===== src/rtl/axil_pkg.sv =====
// Shared AXI4-Lite definitions.
//   resp_t           : AXI response codes carried on bresp/rresp and reported on rsp_resp.
//   axil_mst_state_t : state encoding of the axil_master transaction FSM.
package axil_pkg;

  typedef enum logic [1:0] {
    OKAY   = 2'b00,
    EXOKAY = 2'b01,
    SLVERR = 2'b10,
    DECERR = 2'b11
  } resp_t;

  // Fixed encodings keep the state values stable for anything that decodes them externally.
  typedef enum logic [2:0] {
    StIdle = 3'd0,  // waiting for a command
    StWr   = 3'd1,  // AW and W in flight
    StWb   = 3'd2,  // waiting for B
    StRa   = 3'd3,  // AR in flight
    StRd   = 3'd4,  // waiting for R
    StRsp  = 3'd5   // presenting the response
  } axil_mst_state_t;

endpackage


===== src/rtl/axil_master.sv =====
// AXI4-Lite initiator. Turns a single-beat command/response handshake into one AXI-Lite
// read or write transaction at a time. Every output is driven straight from a register.
//
// Ports:
//   clk, rst                        clock (rising edge), asynchronous active-high reset
//   cmd_valid/cmd_ready             command handshake
//   cmd_write, cmd_addr,
//   cmd_wdata, cmd_wstrb            command payload (wdata/wstrb ignored for reads)
//   rsp_valid/rsp_ready             response handshake
//   rsp_write, rsp_rdata, rsp_resp  response payload (rdata is 0 for writes and timeouts)
//   aw*, w*, b*, ar*, r*            AXI4-Lite initiator channels
//
// Parameters:
//   ADDR_WIDTH  byte-address width
//   DATA_WIDTH  data width, a multiple of 8
//   TIMEOUT     cycles allowed per AXI handshake before giving up with SLVERR; 0 disables
module axil_master
  import axil_pkg::*;
#(
  parameter int unsigned ADDR_WIDTH = 8,
  parameter int unsigned DATA_WIDTH = 32,
  parameter int unsigned TIMEOUT    = 256
) (
  input  logic                    clk,
  input  logic                    rst,
  // command side
  input  logic                    cmd_valid,
  output logic                    cmd_ready,
  input  logic                    cmd_write,
  input  logic [ADDR_WIDTH-1:0]   cmd_addr,
  input  logic [DATA_WIDTH-1:0]   cmd_wdata,
  input  logic [DATA_WIDTH/8-1:0] cmd_wstrb,
  // response side
  output logic                    rsp_valid,
  input  logic                    rsp_ready,
  output logic                    rsp_write,
  output logic [DATA_WIDTH-1:0]   rsp_rdata,
  output logic [1:0]              rsp_resp,
  // AXI4-Lite write address
  output logic [ADDR_WIDTH-1:0]   awaddr,
  output logic                    awvalid,
  input  logic                    awready,
  // AXI4-Lite write data
  output logic [DATA_WIDTH-1:0]   wdata,
  output logic [DATA_WIDTH/8-1:0] wstrb,
  output logic                    wvalid,
  input  logic                    wready,
  // AXI4-Lite write response
  input  logic [1:0]              bresp,
  input  logic                    bvalid,
  output logic                    bready,
  // AXI4-Lite read address
  output logic [ADDR_WIDTH-1:0]   araddr,
  output logic                    arvalid,
  input  logic                    arready,
  // AXI4-Lite read data
  input  logic [DATA_WIDTH-1:0]   rdata,
  input  logic [1:0]              rresp,
  input  logic                    rvalid,
  output logic                    rready
);

  localparam int unsigned STRB_WIDTH = DATA_WIDTH / 8;
  localparam int unsigned TIMER_W    = (TIMEOUT > 0) ? $clog2(TIMEOUT + 1) : 1;
  localparam logic [TIMER_W-1:0] TIMER_MAX = TIMER_W'(TIMEOUT);
  localparam logic [TIMER_W-1:0] TIMER_ONE = TIMER_W'(1);

  axil_mst_state_t state_q, state_d;

  logic                  cmd_ready_q, cmd_ready_d;
  logic                  write_q, write_d;
  logic [ADDR_WIDTH-1:0] awaddr_q, awaddr_d;
  logic                  awvalid_q, awvalid_d;
  logic [DATA_WIDTH-1:0] wdata_q, wdata_d;
  logic [STRB_WIDTH-1:0] wstrb_q, wstrb_d;
  logic                  wvalid_q, wvalid_d;
  logic                  bready_q, bready_d;
  logic [ADDR_WIDTH-1:0] araddr_q, araddr_d;
  logic                  arvalid_q, arvalid_d;
  logic                  rready_q, rready_d;
  logic                  aw_done_q, aw_done_d;
  logic                  w_done_q, w_done_d;
  logic                  rsp_valid_q, rsp_valid_d;
  logic                  rsp_write_q, rsp_write_d;
  logic [DATA_WIDTH-1:0] rsp_rdata_q, rsp_rdata_d;
  resp_t                 rsp_resp_q, rsp_resp_d;
  logic [TIMER_W-1:0]    timer_q, timer_d;

  logic aw_hs, w_hs, b_hs, ar_hs, r_hs, cmd_hs, rsp_hs;
  logic timed_out;
  logic abort;

  assign aw_hs  = awvalid_q & awready;
  assign w_hs   = wvalid_q & wready;
  assign b_hs   = bvalid & bready_q;
  assign ar_hs  = arvalid_q & arready;
  assign r_hs   = rvalid & rready_q;
  assign cmd_hs = cmd_valid & cmd_ready_q;
  assign rsp_hs = rsp_valid_q & rsp_ready;

  // The timer is reloaded to 1 on entry to a waiting state, so it equals the number of
  // cycles spent waiting and expiry fires on the TIMEOUT-th cycle.
  assign timed_out = (TIMEOUT != 0) && (timer_q == TIMER_MAX);

  always_comb begin
    state_d     = state_q;
    cmd_ready_d = cmd_ready_q;
    write_d     = write_q;
    awaddr_d    = awaddr_q;
    awvalid_d   = awvalid_q;
    wdata_d     = wdata_q;
    wstrb_d     = wstrb_q;
    wvalid_d    = wvalid_q;
    bready_d    = bready_q;
    araddr_d    = araddr_q;
    arvalid_d   = arvalid_q;
    rready_d    = rready_q;
    aw_done_d   = aw_done_q;
    w_done_d    = w_done_q;
    rsp_valid_d = rsp_valid_q;
    rsp_write_d = rsp_write_q;
    rsp_rdata_d = rsp_rdata_q;
    rsp_resp_d  = rsp_resp_q;
    abort       = 1'b0;

    timer_d = timer_q;
    if ((TIMEOUT != 0) && (timer_q != TIMER_MAX)) begin
      timer_d = timer_q + TIMER_ONE;
    end

    unique case (state_q)
      StIdle: begin
        // Beats left over from an abandoned transaction are taken with a one-cycle ready
        // pulse; the responder holds valid until then, so the pulse always completes.
        bready_d = bvalid & ~bready_q;
        rready_d = rvalid & ~rready_q;
        if (cmd_hs) begin
          cmd_ready_d = 1'b0;
          write_d     = cmd_write;
          awaddr_d    = cmd_addr;
          araddr_d    = cmd_addr;
          wdata_d     = cmd_wdata;
          wstrb_d     = cmd_wstrb;
          timer_d     = TIMER_ONE;
          if (cmd_write) begin
            state_d   = StWr;
            awvalid_d = 1'b1;
            wvalid_d  = 1'b1;
            aw_done_d = 1'b0;
            w_done_d  = 1'b0;
          end else begin
            state_d   = StRa;
            arvalid_d = 1'b1;
          end
        end
      end

      StWr: begin
        // Ends any drain pulse that was started on the command cycle.
        bready_d = 1'b0;
        rready_d = 1'b0;
        if (aw_hs) begin
          awvalid_d = 1'b0;
          aw_done_d = 1'b1;
          timer_d   = TIMER_ONE;
        end
        if (w_hs) begin
          wvalid_d = 1'b0;
          w_done_d = 1'b1;
          timer_d  = TIMER_ONE;
        end
        if ((aw_done_q | aw_hs) && (w_done_q | w_hs)) begin
          state_d  = StWb;
          bready_d = 1'b1;
          timer_d  = TIMER_ONE;
        end else if (timed_out && !aw_hs && !w_hs) begin
          abort = 1'b1;
        end
      end

      StWb: begin
        if (b_hs) begin
          bready_d    = 1'b0;
          state_d     = StRsp;
          rsp_valid_d = 1'b1;
          rsp_write_d = 1'b1;
          rsp_rdata_d = '0;
          rsp_resp_d  = resp_t'(bresp);
        end else if (timed_out) begin
          abort = 1'b1;
        end
      end

      StRa: begin
        bready_d = 1'b0;
        rready_d = 1'b0;
        if (ar_hs) begin
          arvalid_d = 1'b0;
          rready_d  = 1'b1;
          state_d   = StRd;
          timer_d   = TIMER_ONE;
        end else if (timed_out) begin
          abort = 1'b1;
        end
      end

      StRd: begin
        if (r_hs) begin
          rready_d    = 1'b0;
          state_d     = StRsp;
          rsp_valid_d = 1'b1;
          rsp_write_d = 1'b0;
          rsp_rdata_d = rdata;
          rsp_resp_d  = resp_t'(rresp);
        end else if (timed_out) begin
          abort = 1'b1;
        end
      end

      StRsp: begin
        // cmd_ready rises only after the response handshake, so a command can never be
        // taken in the same cycle.
        if (rsp_hs) begin
          rsp_valid_d = 1'b0;
          cmd_ready_d = 1'b1;
          state_d     = StIdle;
        end
      end

      default: begin
        state_d     = StIdle;
        cmd_ready_d = 1'b1;
        awvalid_d   = 1'b0;
        wvalid_d    = 1'b0;
        bready_d    = 1'b0;
        arvalid_d   = 1'b0;
        rready_d    = 1'b0;
        rsp_valid_d = 1'b0;
      end
    endcase

    // A stuck responder: give up on the channel and report SLVERR.
    if (abort) begin
      awvalid_d   = 1'b0;
      wvalid_d    = 1'b0;
      bready_d    = 1'b0;
      arvalid_d   = 1'b0;
      rready_d    = 1'b0;
      state_d     = StRsp;
      rsp_valid_d = 1'b1;
      rsp_write_d = write_q;
      rsp_rdata_d = '0;
      rsp_resp_d  = SLVERR;
    end
  end

  always_ff @(posedge clk or posedge rst) begin
    if (rst) begin
      state_q     <= StIdle;
      cmd_ready_q <= 1'b1;
      write_q     <= 1'b0;
      awaddr_q    <= '0;
      awvalid_q   <= 1'b0;
      wdata_q     <= '0;
      wstrb_q     <= '0;
      wvalid_q    <= 1'b0;
      bready_q    <= 1'b0;
      araddr_q    <= '0;
      arvalid_q   <= 1'b0;
      rready_q    <= 1'b0;
      aw_done_q   <= 1'b0;
      w_done_q    <= 1'b0;
      rsp_valid_q <= 1'b0;
      rsp_write_q <= 1'b0;
      rsp_rdata_q <= '0;
      rsp_resp_q  <= OKAY;
      timer_q     <= '0;
    end else begin
      state_q     <= state_d;
      cmd_ready_q <= cmd_ready_d;
      write_q     <= write_d;
      awaddr_q    <= awaddr_d;
      awvalid_q   <= awvalid_d;
      wdata_q     <= wdata_d;
      wstrb_q     <= wstrb_d;
      wvalid_q    <= wvalid_d;
      bready_q    <= bready_d;
      araddr_q    <= araddr_d;
      arvalid_q   <= arvalid_d;
      rready_q    <= rready_d;
      aw_done_q   <= aw_done_d;
      w_done_q    <= w_done_d;
      rsp_valid_q <= rsp_valid_d;
      rsp_write_q <= rsp_write_d;
      rsp_rdata_q <= rsp_rdata_d;
      rsp_resp_q  <= rsp_resp_d;
      timer_q     <= timer_d;
    end
  end

  assign cmd_ready = cmd_ready_q;
  assign rsp_valid = rsp_valid_q;
  assign rsp_write = rsp_write_q;
  assign rsp_rdata = rsp_rdata_q;
  assign rsp_resp  = rsp_resp_q;
  assign awaddr    = awaddr_q;
  assign awvalid   = awvalid_q;
  assign wdata     = wdata_q;
  assign wstrb     = wstrb_q;
  assign wvalid    = wvalid_q;
  assign bready    = bready_q;
  assign araddr    = araddr_q;
  assign arvalid   = arvalid_q;
  assign rready    = rready_q;

endmodule


===== config.mk =====
export PLATFORM = ihp-sg13g2
export DESIGN_NAME = axil_master
export DESIGN_NICKNAME = d
export VERILOG_FILES = /design/src/rtl/axil_pkg.sv /design/src/rtl/axil_master.sv
export SDC_FILE = /design/constraint.sdc
export NUM_CORES = 1
export LEC_CHECK = 0
export BUFFER_PORTS_ARGS = -buffer_cell sg13g2_buf_1
export CORE_ASPECT_RATIO = 1.1
export CORE_UTILIZATION = 45
export CTS_CLUSTER_DIAMETER = 50
export CTS_CLUSTER_SIZE = 5
export DETAILED_ROUTE_END_ITERATION = 10
export PLACE_DENSITY_LB_ADDON = 0.1
export REMOVE_ABC_BUFFERS = 1
export SYNTH_ARGS = -nofsm -noshare
export SYNTH_HDL_FRONTEND = slang
export SYNTH_SLANG_ARGS = --single-unit
export TNS_END_PERCENT = 20

===== constraint.sdc =====
create_clock -name clk -period 2.9 [get_ports clk]
set_clock_uncertainty 0.05 [all_clocks]
set_input_delay 0.145 -clock clk [delete_from_list [all_inputs] [get_ports clk]]
set_output_delay 0.145 -clock clk [all_outputs]
set_load 0.05 [all_outputs]

---- Word level (Yosys, flattened, before mapping) ----
Index checks and enable logic that the tools add are counted.
Widths: inputs -> output; s select.
word-level totals
  input bits .............................. 90
  register bits after elaboration ......... 101
operators by class
  equality and inequality tests ........... 27
  reductions and logical operators ........ 26
  multiplexer cells ....................... 68
  bitwise operators ....................... 14
  $add $sub $neg .......................... 1
operators with widths
  kind                 number
  $mux 32              3
  $pmux 32 s2          1
  $mux 9               6
  $mux 1               33
  $ne 3x3->1 const B   10
  $pmux 9 s3           1
  $reduce_and 4->1     6
  $mux 3               7
  $pmux 3 s6           1
  $pmux 1 s4           4
  $pmux 1 s3           4
  $reduce_or 4->1      3
  $ne 2x1->1 const B   5
  $ne 2x2->1 const B   5
  $add 9x1->9 const B  1
  $and 1x1->1          9
  $eq 9x9->1 const B   1
  $ne 9x9->1 const B   1
  $mux 2               4
  $eq 3x2->1 const B   2
  $eq 3x3->1 const B   2
  $pmux 1 s2           3
  $reduce_and 2->1     3
  $reduce_and 3->1     2
  12 further kinds     19

---- Logic depth before layout (Yosys ltp) ----
Gate-level depths: netlist (run 1).
  depth after elaboration ................. 9
  depth in mapped cells ................... 11
  depth with buffers taken out ............ 6

---- Worst setup path after synthesis (run 1) ----
No wires, ideal clock.
  path type ............................... register to register
  from .................................... reg arvalid_q (netlist: arvalid)
  to ...................................... reg rsp_rdata_q[0] (netlist: rsp_rdata[0])
  buffers on the path ..................... 3
  slack ................................... 1.517 ns
  cell stages (with the launch flop) ...... 10
  data required time ...................... 2.723 ns
  period minus slack after synthesis ...... 1.383 ns
  data arrival time ....................... 1.207 ns
  cells stage by stage .................... dfrbpq_1 -> nand2_1 -> and3_1 -> nor4_2 -> or2_1 -> buf_4 -> nand2b_2 -> buf_8 -> buf_16 -> o21ai_1
between the ends
  longest elaborated chain between the ends .. 5
  elaborated cells between the ends (all ways) .. 8
  classes of those cells .................. eq/ne: 2; mux: 3; bitwise: 1; reduce/logical: 2
RTL lines
  what                                                              line                text
  from (decl)                                                       axil_master.sv:79   logic arvalid_q, arvalid_d;
  from (signal assigned)                                            axil_master.sv:289  arvalid_q <= arvalid_d;
  $and 1x1->1 *                                                     axil_master.sv:96   assign ar_hs = arvalid_q & arready;
  $mux 1 *                                                          axil_master.sv:197  if (ar_hs) begin
  $pmux 1 s4 *                                                      axil_master.sv:131  unique case (state_q)
  $ne 3x3->1 (no source line) or $reduce_bool 3->1 (tied branches)  -
  $reduce_and 3->1 (no source line)                                 -
  to (signal assigned)                                              axil_master.sv:295  rsp_rdata_q <= rsp_rdata_d;
  to (decl)                                                         axil_master.sv:85   logic [DATA_WIDTH-1:0] rsp_rdata_q, rsp_rdata_d;
Mark *: on every way between the ends. The rest lies on a longest branch, timed or not.
A chain may end at the register's enable or synchronous reset.

---- Worst setup path after layout (run 1) ----
  from .................................... reg state_q[1]
  to ...................................... reg rsp_rdata_q[18] (netlist: rsp_rdata[18])
between the ends
  longest elaborated chain between the ends .. 4
  elaborated cells between the ends (all ways) .. 11
  classes of those cells .................. eq/ne: 6; mux: 3; reduce/logical: 2
RTL lines
  what                                                              line                text
  from (decl)                                                       axil_master.sv:68   axil_mst_state_t state_q, state_d;
  from (signal assigned)                                            axil_master.sv:259  state_q <= StIdle;
  from (signal assigned)                                            axil_master.sv:279  state_q <= state_d;
  $eq 3x3->1 (tied with other cells)                                axil_master.sv:131
  $pmux 1 s4                                                        axil_master.sv:131
  $ne 3x3->1 (no source line) or $reduce_bool 3->1 (tied branches)  -
  $reduce_and 3->1 (no source line)                                 -
Several ways; a longest one is shown, not always the timed one.

==> results of run 1 <==
## sequential cells by signal (all words and copies together) (netlist names), 2 cells and up
name	count
rsp_rdata	32
timer_q	9
wstrb	4
rsp_resp	2
state_q	3
wdata	32
araddr	8
## timing repair
| item | in CTS | in global routing |
|---|---|---|
| endpoints found under the hold margin | 75 | 0 |
| endpoints found under the setup margin | 0 | 0 |
| hold buffers | 75 | 0 |
## cells in the final DEF (no fill, tap or decap), types with 16 or more instances in the layout
cell type      instances
o21ai_1               50
dlygate4sd3_1         75
nor2_1                21
mux2_1                49
buf_16                16
nand2_1               52
dfrbpq_1             101
buf_1                221
inv_1                 55
## worst max-delay path: stages, from the launching register on
cell,delay (ns)
dfrbpq_1,0.24
nor2b_2,0.14
and3_1,0.16
or2_1,0.19
nor3_2,0.24
buf_1,0.18
buf_1,0.14
buf_1,0.18
nand2_1,0.10
o21ai_1,0.05
## report_power, final
part | total, W | switching (W) | internal (W)
combinational | 0.00223 | 0.00156 | 0.000665
sequential | 0.00291 | 0.000222 | 0.00269
clock | 0.00125 | 0.000413 | 0.000836
total | 0.00639 | 0.00220 | 0.00419
## cell families (layout without fill, tap and decap cells)
logic type | after synthesis | in the layout
AO/OA/AOI/OAI | 72 | 72
buffers and inverters | 73 | 369
XOR/XNOR | 8 | 8
AND/OR/NAND/NOR | 111 | 111
flip-flops | 101 | 101
multiplexers | 49 | 49
## metal layers
| metal | wire length [um] | part of all wire [%] |
|---|---|---|
| Metal2 | 10800 | 56 |
| Metal3 | 8160 | 42 |
| Metal4 | 381 | 2.0 |
| Metal5 | 21 | 0.11 |
## how the worst min path moves through the flow
stage	from	depth (start not counted)	endpoint	slack [ns]
after floorplan	cmd_write	1	aw_done_q$_DFFE_PP0P_	0.17
after global placement	rsp_rdata[21]$_DFFE_PP0P_	2	rsp_rdata[21]$_DFFE_PP0P_	0.24
after detailed placement	rsp_rdata[21]$_DFFE_PP0P_	2	rsp_rdata[21]$_DFFE_PP0P_	0.24
after CTS	cmd_wdata[3]	2	wdata[3]$_DFFE_PP0P_	0.002
after global routing	cmd_wdata[3]	2	wdata[3]$_DFFE_PP0P_	0.01
final	cmd_wdata[3]	2	wdata[3]$_DFFE_PP0P_	0.02
## through the flow
step	area [sq um]	instances	power (W)	hold slack, ns	setup slack, ns
after floorplan	7840	386	0.00448	0.174	0.686
after global placement	9440	607	0.00507	0.237	1.20
after detailed placement	9440	607	0.00507	0.240	1.14
after CTS	11500	710	0.00641	0.00203	1.13
after global routing	11500	710	0.00666	0.0104	0.957
final	11500	710	0.00639	0.0229	1.11
## area by class of cell
| class | count | area, sq um |
|---|---|---|
| flip-flops and latches | 101 | 4950 |
| inverters | 45 | 247 |
| multi-input cells | 240 | 2640 |
| clock buffers | 17 | 749 |
| repair buffers | 296 | 2830 |
| clock inverters | 11 | 59.9 |
| fillers | 850 | 6520 |
==> flow_summary.yaml, run 1 <==
run_status:
  violations: "max-fanout violations"
  status: "finished, violations left"
setup_path:
  critical_path_class: "reg -> reg"
  crit_fanout: 8
  critPathLaunch: "state_q[1]$_DFFE_PP0P_"
  r2r_slack_ns: 1.11
  critPathLaunchType: "flip-flop"
  rr_startpoint: "state_q[1]$_DFFE_PP0P_"
  reg2reg_to: "rsp_rdata[18]$_DFFE_PP0P_"
  endpoint: "rsp_rdata[18]$_DFFE_PP0P_"
  arrival_ns: 1.90
  required_ns: 3.01
  worst_r2r_path_depth: 9
  critPathCaptureType: "flip-flop"
floorplan:
  coreArea_sq_um: 18000
  start_util_pct: 45.7
  pin_count: 184
  dieHeight_um: 177
  die_area_sq_um: 29000
  placementRows: 37
  die_w_um: 164
  n_tap_cell: 0
timing:
  rsz0062_at_grt: "false"
  drv_fanout: 1
  finalCriticalPeriod_ns: 1.79
  period_share_pct: 61.7
  slew_violations: 0
  max_slew.worst_pin.slew_ns: 0.401
  fin_tns_setup_ns: 0
  setup_viol: 0
  fmax_mhz: 559
  hold_viol: 0
  relSlewSlack_pct: 84.0
clock_tree:
  clk_latency_ns: 0.29
  cts_tree: "done"
  max-clock-path-buffers: 2
  clkTransAtPathRegs_ns: 0.03
  numClockSinks: 101
  cts_resized: 0
  h-tree-depth: 4
  cts_root_buffer: "buf_8"
  cts_buffers: 17
  post_cts.repair.setup_buffers: 0
detailed_routing:
  vias: 3940
  avgViaCountPerCell: 5.55
  wire_per_inst_um: 27.3
  drtPass1Iterations: 5
  ant_nets: 0
  routed_wl_mm: 19.4
  drtIter0Drc: 148
  drc_errors: 0
layout:
  final_nets: 791
  drive_gt1_share_pct: 3.66
  areaGrowthSynthToFinish_pct: 39.4
  antenna_cells: 0
  utilization_pct: 63.8
synth:
  synth_warnings: 1
  synth_most_common_cell: "dfrbpq_1"
  synth_simple_gate_area_share_pct: 11.5
  synth_area_leaders: "dfrbpq_1, mux2_1, o21ai_1"
  syn_area_per_cell_sq_um: 19.9
  yosysSeqAreaShare_pct: 60.1
  synth.distinct_cells: 35
  synth_cells: 414
  netlist_area_sq_um: 8230
  yosysTopAreaCellShare_pct: 60.1
  muxShareOfSynthArea_pct: 10.8
  synth_comb_area_leader: "simple AND/OR/NAND/NOR gates"
  synth-seq-cells: 101
  synthXorXnorAreaFrac_pct: 1.41
  yosys.area.top_type: "dfrbpq_1"
  ys.flop_type: "dfrbpq_1"
  synth_common_cells: "dfrbpq_1, nand2_1, o21ai_1"
  synth-compound-area-share_pct: 8.42
global_route:
  grt_remaining_overflow: 0
  grt_util_metal2_pct: 23.6
  metal4_usage_pct: 0
  antenna_found_initial: 0
  use_metal3_pct: 13.2
  grt_max_degree: 17
  busiest_layer: "Metal2"
  grt_use_total_pct: 8.93
  grt_pass1_wl_mm: 29.2
  grt_pass1_vias: 4117
placed_design:
  port-buffer-count: 183
  hpwlAfterDp_mm: 13.9
  gp_congestion: 0.503
power:
  vdd_ir_drop_max_v: 0.00800
  powerDensity_nw_per_um2: 557
  leakage_nw: 503
run:
  drv_cap: 0
min_path:
  hp-class: "in -> reg"
Power figures use the tool's default switching activity.
==> run 2: changes to the inputs <==
--- a/config.mk
+++ b/config.mk
@@ -5,6 +5,7 @@
 export SDC_FILE = /design/constraint.sdc
 export NUM_CORES = 1
 export LEC_CHECK = 0
+export ABC_AREA = 1
 export BUFFER_PORTS_ARGS = -buffer_cell sg13g2_buf_1
 export CORE_ASPECT_RATIO = 1.1
 export CORE_UTILIZATION = 45
==> constraint.sdc (replaced) <==
create_clock -name clk -period 1.6 [get_ports clk]
set_clock_uncertainty 0.05 [all_clocks]
set_input_delay 0.08 -clock clk [delete_from_list [all_inputs] [get_ports clk]]
set_output_delay 0.08 -clock clk [all_outputs]
set_load 0.05 [all_outputs]
==> run 2 against run 1 <==
The flow still finishes with violations (max-fanout violations). Combinational power grew 120%. Cell count grew 4.8%. Critical path depth grew 2. Total power grew 98%. Core utilization grew 1.4 points. Sequential power grew 84%. Flip-flop and latch count is the same. Routed wire length shrank 2.0%. Fmax grew 23%. Largest power group unchanged.
==> flow_summary.yaml, run 2 <==
global_route:
  grt_use_total_pct: 8.74
  grt_pass1_wl_mm: 28.6
  grt_pass1_vias: 4217
  antenna_found_initial: 0
  grt_remaining_overflow: 0
  grt_max_degree: 17
setup_path:
  rr_startpoint: "state_q[1]$_DFFE_PP0P_"
  required_ns: 1.73
  endpoint: "wdata[14]$_DFFE_PP0P_"
  reg2reg_to: "wdata[14]$_DFFE_PP0P_"
  critPathLaunchType: "flip-flop"
  worst_r2r_path_depth: 11
  critPathCaptureType: "flip-flop"
  arrival_ns: 1.58
  path_delay_family: "buffers and inverters"
  path_cells: "nor2_2 -> inv_1 -> nor2_2 -> inv_1 -> a21oi_2 -> nor2_1 -> inv_1 -> nor2_2 -> buf_4 -> buf_4 -> mux2_1"
  cpMaxStageDelayCell: "dfrbpq_1"
  r2r_slack_ns: 0.14
  critical_path_class: "reg -> reg"
  cp.depth: 11
  max_stage_delay_ns: 0.26
  critPathLaunch: "state_q[1]$_DFFE_PP0P_"
  crit_buf_inv: 5
  crit_fanout: 7
placed_design:
  hpwlAfterDp_mm: 14.3
  dp.cells: 638
  gp_congestion: 0.523
  port-buffer-count: 183
synth:
  ys.flop_type: "dfrbpq_1"
  syn_area_per_cell_sq_um: 18.9
  yosysSeqAreaShare_pct: 60.5
  synth_most_common_cell: "nand2_1"
  yosysTopAreaCellShare_pct: 60.5
  yosys.area.top_type: "dfrbpq_1"
  synth_common_cells: "nand2_1, dfrbpq_1, o21ai_1"
  synth_area_leaders: "dfrbpq_1, nand2_1, mux2_1"
  netlist_area_sq_um: 8180
  synth_warnings: 1
  synth-seq-cells: 101
  synth_cells: 434
  synth.distinct_cells: 25
power:
  leakage_nw: 487
  vdd_ir_drop_max_v: 0.0140
  p_total_w: 0.0126
  powerDensity_nw_per_um2: 1080
floorplan:
  start_util_pct: 45.7
  n_tap_cell: 0
  pin_count: 184
  coreArea_sq_um: 17900
  dieHeight_um: 176
  die_w_um: 164
  placementRows: 37
  die_area_sq_um: 28900
clock_tree:
  clk_latency_ns: 0.29
  max-clock-path-buffers: 2
  h-tree-depth: 4
  cts_buffers: 17
  numClockSinks: 101
  cts_tree: "done"
  clkTransAtPathRegs_ns: 0.03
  cts_root_buffer: "buf_8"
  post_cts.repair.setup_buffers: 0
run_status:
  violations: "max-fanout violations"
  status: "finished, violations left"
layout:
  antenna_cells: 0
  final_nets: 825
  register_area_sq_um: 4950
  areaGrowthSynthToFinish_pct: 42.8
  multi_input_area_sq_um: 2690
  layout.cells.most_common: "buf_1"
  fillCellCount: 855
  final_cell_mix: "buf_1, nand2_1, dfrbpq_1"
  instances_no_fill: 744
  drive_gt1_share_pct: 6.18
detailed_routing:
  routed_wl_mm: 19.0
  ant_nets: 0
  wire_per_inst_um: 25.5
  drc_errors: 0
  vias: 4016
  drtPass1Iterations: 4
  avgViaCountPerCell: 5.40
  drtIter0Drc: 141
timing:
  holdWs_ns: 0.0489
  slew_violations: 0
  max_slew.worst_pin.slew_ns: 0.254
  relSlewSlack_pct: 89.9
  fmax_mhz: 686
  rsz0062_at_grt: "false"
  finalCriticalPeriod_ns: 1.46
  hold_viol: 0
  drv_fanout: 1
  setup_viol: 0
  period_share_pct: 91.1
run:
  drv_cap: 0
min_path:
  hp-class: "in -> reg"
-- run 2: worst min-delay path by stage --
stage              start                         to  slack, ns  cells past startpoint
6_report        bresp[1]    rsp_resp[1]$_DFFE_PP0P_       0.05                      4
4_1_cts         bresp[1]    rsp_resp[1]$_DFFE_PP0P_       0.04                      4
5_1_grt         rresp[0]    rsp_resp[0]$_DFFE_PP0P_       0.05                      4
3_3_place_gp    rdata[2]   rsp_rdata[2]$_DFFE_PP0P_       0.20                      3
3_5_place_dp   rdata[30]  rsp_rdata[30]$_DFFE_PP0P_       0.21                      3
2_1_floorplan  cmd_write      aw_done_q$_DFFE_PP0P_       0.10                      1
-- run 2: cells by family after synthesis --
| logic type | share of synthesized area, % |
|---|---|
| simple gates | 16.4 |
| flops | 60.5 |
| compound gates | 6.69 |
| buf+inv | 6.65 |
| mux | 9.76 |
-- run 2: worst reg2reg max path, delay by kind of cell (launching register included) --
kind                   cells  stage delay [ns]
DFF                        1             0.26
muxes                      1             0.17
buffers and inverters      5             0.46
AOI/OAI and AO/OA          1             0.04
and+or+nand+nor            4             0.37
-- run 2: final cells by class --
cell class | instances | area share, %
clock inverters | 11 | 0.513
clock buffers | 17 | 6.41
repair buffers | 308 | 26.1
multi-input cells | 274 | 23.1
flip-flops and latches | 101 | 42.4
inverters | 33 | 1.60
-- run 2: power breakdown --
part | total [W] | switching (W) | internal, W
combinational | 0.00501 | 0.00337 | 0.00163
sequential | 0.00536 | 0.000379 | 0.00498
clock | 0.00228 | 0.000761 | 0.00152
-- run 2: routing by layer --
| metal | global-route usage [%] | wire (um) | part of all wire, % | vias up |
|---|---|---|---|---|
| Metal3 | 13.0 | 7860 | 41 | 53 |
| Metal4 | 0.0941 | 347 | 1.8 | 0 |
| Metal2 | 22.9 | 10800 | 57 | 1858 |
| Metal5 | 0 | 0 | 0 | - |
| Metal1 | - | - | - | 2105 |
-- run 2: stage by stage --
step	utilization, %	setup TNS (ns)	cell area [sq um]	setup slack (ns)
floorplan	-	-79.97	7830	-0.579
global placement	53.4	0	9560	0.160
detailed placement	53.4	0	9560	0.113
CTS	65.0	0	11600	0.0988
global route	65.2	0	11700	0.00548
finish	65.2	0	11700	0.143
-- run 2: repair_timing --
item,CTS,global route
setup endpoints to repair,0,34
resized for setup,0,13
hold endpoints to repair,80,0
hold buffers,78,0
==> run 3: changes to the inputs <==
--- a/config.mk
+++ b/config.mk
@@ -9,11 +9,13 @@
 export BUFFER_PORTS_ARGS = -buffer_cell sg13g2_buf_1
 export CORE_ASPECT_RATIO = 1.1
 export CORE_UTILIZATION = 45
+export CTS_BUF_LIST = sg13g2_buf_4 sg13g2_buf_8 sg13g2_buf_16
 export CTS_CLUSTER_DIAMETER = 50
 export CTS_CLUSTER_SIZE = 5
 export DETAILED_ROUTE_END_ITERATION = 10
 export PLACE_DENSITY_LB_ADDON = 0.1
 export REMOVE_ABC_BUFFERS = 1
+export SETUP_SLACK_MARGIN = 0.15
 export SYNTH_ARGS = -nofsm -noshare
 export SYNTH_HDL_FRONTEND = slang
 export SYNTH_SLANG_ARGS = --single-unit
==> constraint.sdc (replaced) <==
create_clock -name clk -period 1.6 [get_ports clk]
set_clock_uncertainty 0.05 [all_clocks]
set_input_delay 0.16 -clock clk [delete_from_list [all_inputs] [get_ports clk]]
set_output_delay 0.16 -clock clk [all_outputs]
set_load 0.05 [all_outputs]
==> run 3 against run 2 <==
The flow still finishes with violations (max-fanout violations). Design area grew 0.14%. Cell count fell by 0.27%. Worst hold slack worse by 0.036 ns. Critical endpoint is now rsp_rdata[2]$_DFFE_PP0P_. Largest cell class unchanged. Largest power group unchanged. Highest routed layer unchanged.
==> flow_summary.yaml, run 3 (synthesized netlist as in run 2, its figures left out) <==
run_status:
  status: "finished, violations left"
  violations: "max-fanout violations"
power:
  leakage_nw: 481
  combPwrFrac_pct: 40.6
  switching_share_pct: 35.3
  p_total_w: 0.0128
  intPower_w: 0.00829
  vdd_ir_drop_max_v: 0.0127
  p_seq_share_pct: 41.8
  powerDensity_nw_per_um2: 1100
  pwr-share-clk_pct: 17.6
  switchingPower_w: 0.00453
setup_path:
  worst_r2r_path_depth: 12
  rr_startpoint: "state_q[2]$_DFFE_PP0P_"
  cpMaxStageDelayCell: "dfrbpq_2"
  crit_top_cell: "nand2_2"
  required_ns: 1.72
  critical_path_class: "reg -> reg"
  crit_fanout: 5
  critPathCaptureType: "flip-flop"
  arrival_ns: 1.52
  endpoint: "rsp_rdata[2]$_DFFE_PP0P_"
  reg2reg_to: "rsp_rdata[2]$_DFFE_PP0P_"
  critPathLaunch: "state_q[2]$_DFFE_PP0P_"
  r2r_slack_ns: 0.19
  path_cells: "inv_2 -> nor2_2 -> nand3_1 -> nand2_2 -> nor2b_1 -> nand2_1 -> nand2_2 -> nand2b_2 -> nand2_2 -> buf_2 -> buf_1 -> o21ai_1"
  critPathLaunchType: "flip-flop"
  max_stage_delay_ns: 0.21
placed_design:
  dpl_cell_area_sq_um: 9590
  port-buffer-count: 183
  hpwlAfterDp_mm: 14.1
  gp_congestion: 0.528
detailed_routing:
  metal4_length_um: 286
  wl_metal3_mm: 7.48
  ant_nets: 0
  avgViaCountPerCell: 5.32
  drc_errors: 0
  vias: 3944
  drtPass1Iterations: 4
  drtIter0Drc: 184
  routed_wl_mm: 18.6
  wl_metal2_mm: 10.8
  wire_per_inst_um: 25.0
clock_tree:
  cts_tree: "done"
  clkTransAtPathRegs_ns: 0.03
  max-clock-path-buffers: 2
  cts_root_buffer: "buf_8"
  clk_latency_ns: 0.29
  cts_buffers: 17
  h-tree-depth: 4
  numClockSinks: 101
layout:
  final_cell_mix: "buf_1, nand2_1, dfrbpq_1"
  antenna_cells: 0
  fillCellCount: 867
  utilization_pct: 65.3
  layout.cells.most_common: "buf_1"
  final_nets: 823
  areaGrowthSynthToFinish_pct: 43.0
  drive_gt1_share_pct: 8.49
  fin_area_sq_um: 11700
floorplan:
  placementRows: 37
  die_area_sq_um: 28900
  pin_count: 184
  start_util_pct: 45.7
  n_tap_cell: 0
  die_w_um: 164
  coreArea_sq_um: 17900
  dieHeight_um: 176
timing:
  slew_violations: 0
  max_slew.worst_pin.slew_ns: 0.245
  relSlewSlack_pct: 90.2
  hold_viol: 0
  rsz0062_at_grt: "true"
  finalCriticalPeriod_ns: 1.41
  setup_viol: 0
  fmax_mhz: 712
  drv_fanout: 1
  period_share_pct: 87.8
global_route:
  grt_use_total_pct: 8.52
  grt_max_degree: 17
  use_metal3_pct: 12.4
  grt_util_metal2_pct: 22.7
  busiest_layer: "Metal2"
  grt_remaining_overflow: 0
  grt_pass1_vias: 4060
  antenna_found_initial: 0
  metal4_usage_pct: 0
  grt_pass1_wl_mm: 27.6
run:
  drv_cap: 0
min_path:
  hp-class: "in -> reg"
[run 3: what timing repair did]
action                                 in CTS  in global routing
pin swaps                                   1                 10
setup buffers                               1                 12
endpoints found under the hold margin      64                  1
cloned                                      0                  0
setup endpoints to repair                  56                 38
hold buffers                               64                  1
gates resized for setup                     5                 27
[run 3: worst max-delay path: cells and delay by family (launching register included)]
family / cells / cell delay [ns]
AND/OR/NAND/NOR: 8 / 0.67
buffers and inverters: 3 / 0.25
flip-flops: 1 / 0.21
AO/OA/AOI/OAI: 1 / 0.09
[run 3: metal layers]
layer	up-vias	share of wire (%)
Metal3	62	40
Metal4	0	1.5
Metal5	-	0
Metal1	2100	-
Metal2	1782	58
[run 3: worst min-delay path by stage]
stage | to | cells after the start | slack [ns] | from
global placement | rsp_rdata[4]$_DFFE_PP0P_ | 2 | 0.23 | rsp_rdata[4]$_DFFE_PP0P_
floorplan | aw_done_q$_DFFE_PP0P_ | 1 | 0.18 | cmd_write
CTS | wdata[26]$_DFFE_PP0P_ | 2 | 0.0007 | cmd_wdata[26]
detailed placement | rsp_rdata[17]$_DFFE_PP0P_ | 2 | 0.23 | rsp_rdata[17]$_DFFE_PP0P_
finish | wstrb[1]$_DFFE_PP0P_ | 2 | 0.01 | cmd_wstrb[1]
global route | wstrb[2]$_DFFE_PP0P_ | 2 | 0.0005 | cmd_wstrb[2]
[run 3: final cells by class]
cell class	count	area, sq um	area share (%)
sequential	101	4950	42.3
timing repair buffer	306	3020	25.8
multi-input combinational	274	2720	23.3
clock buffer	17	749	6.41
inverter	33	192	1.64
clock inverter	11	59.9	0.512
[run 3: power groups by stage]
stage	clock network (W)	registers [W]	logic, W
detailed placement	0	0.00539	0.00485
finish	0.00225	0.00537	0.00521
global placement	0	0.00536	0.00484
global route	0.00238	0.00546	0.00559
CTS	0.00229	0.00537	0.00501
floorplan	0	0.00705	0.00180
[run 3: per-stage QoR]
| step | TNS [ns] | setup WS [ns] | cells | hold WS, ns |
|---|---|---|---|---|
| floorplan | -88.05 | -0.579 | 408 | 0.184 |
| global placement | 0 | 0.144 | 636 | 0.226 |
| detailed placement | 0 | 0.0749 | 636 | 0.230 |
| CTS | 0 | 0.138 | 729 | 0.000688 |
| global route | 0 | 0.111 | 742 | 0.000514 |
| finish | 0 | 0.195 | 742 | 0.0125 |
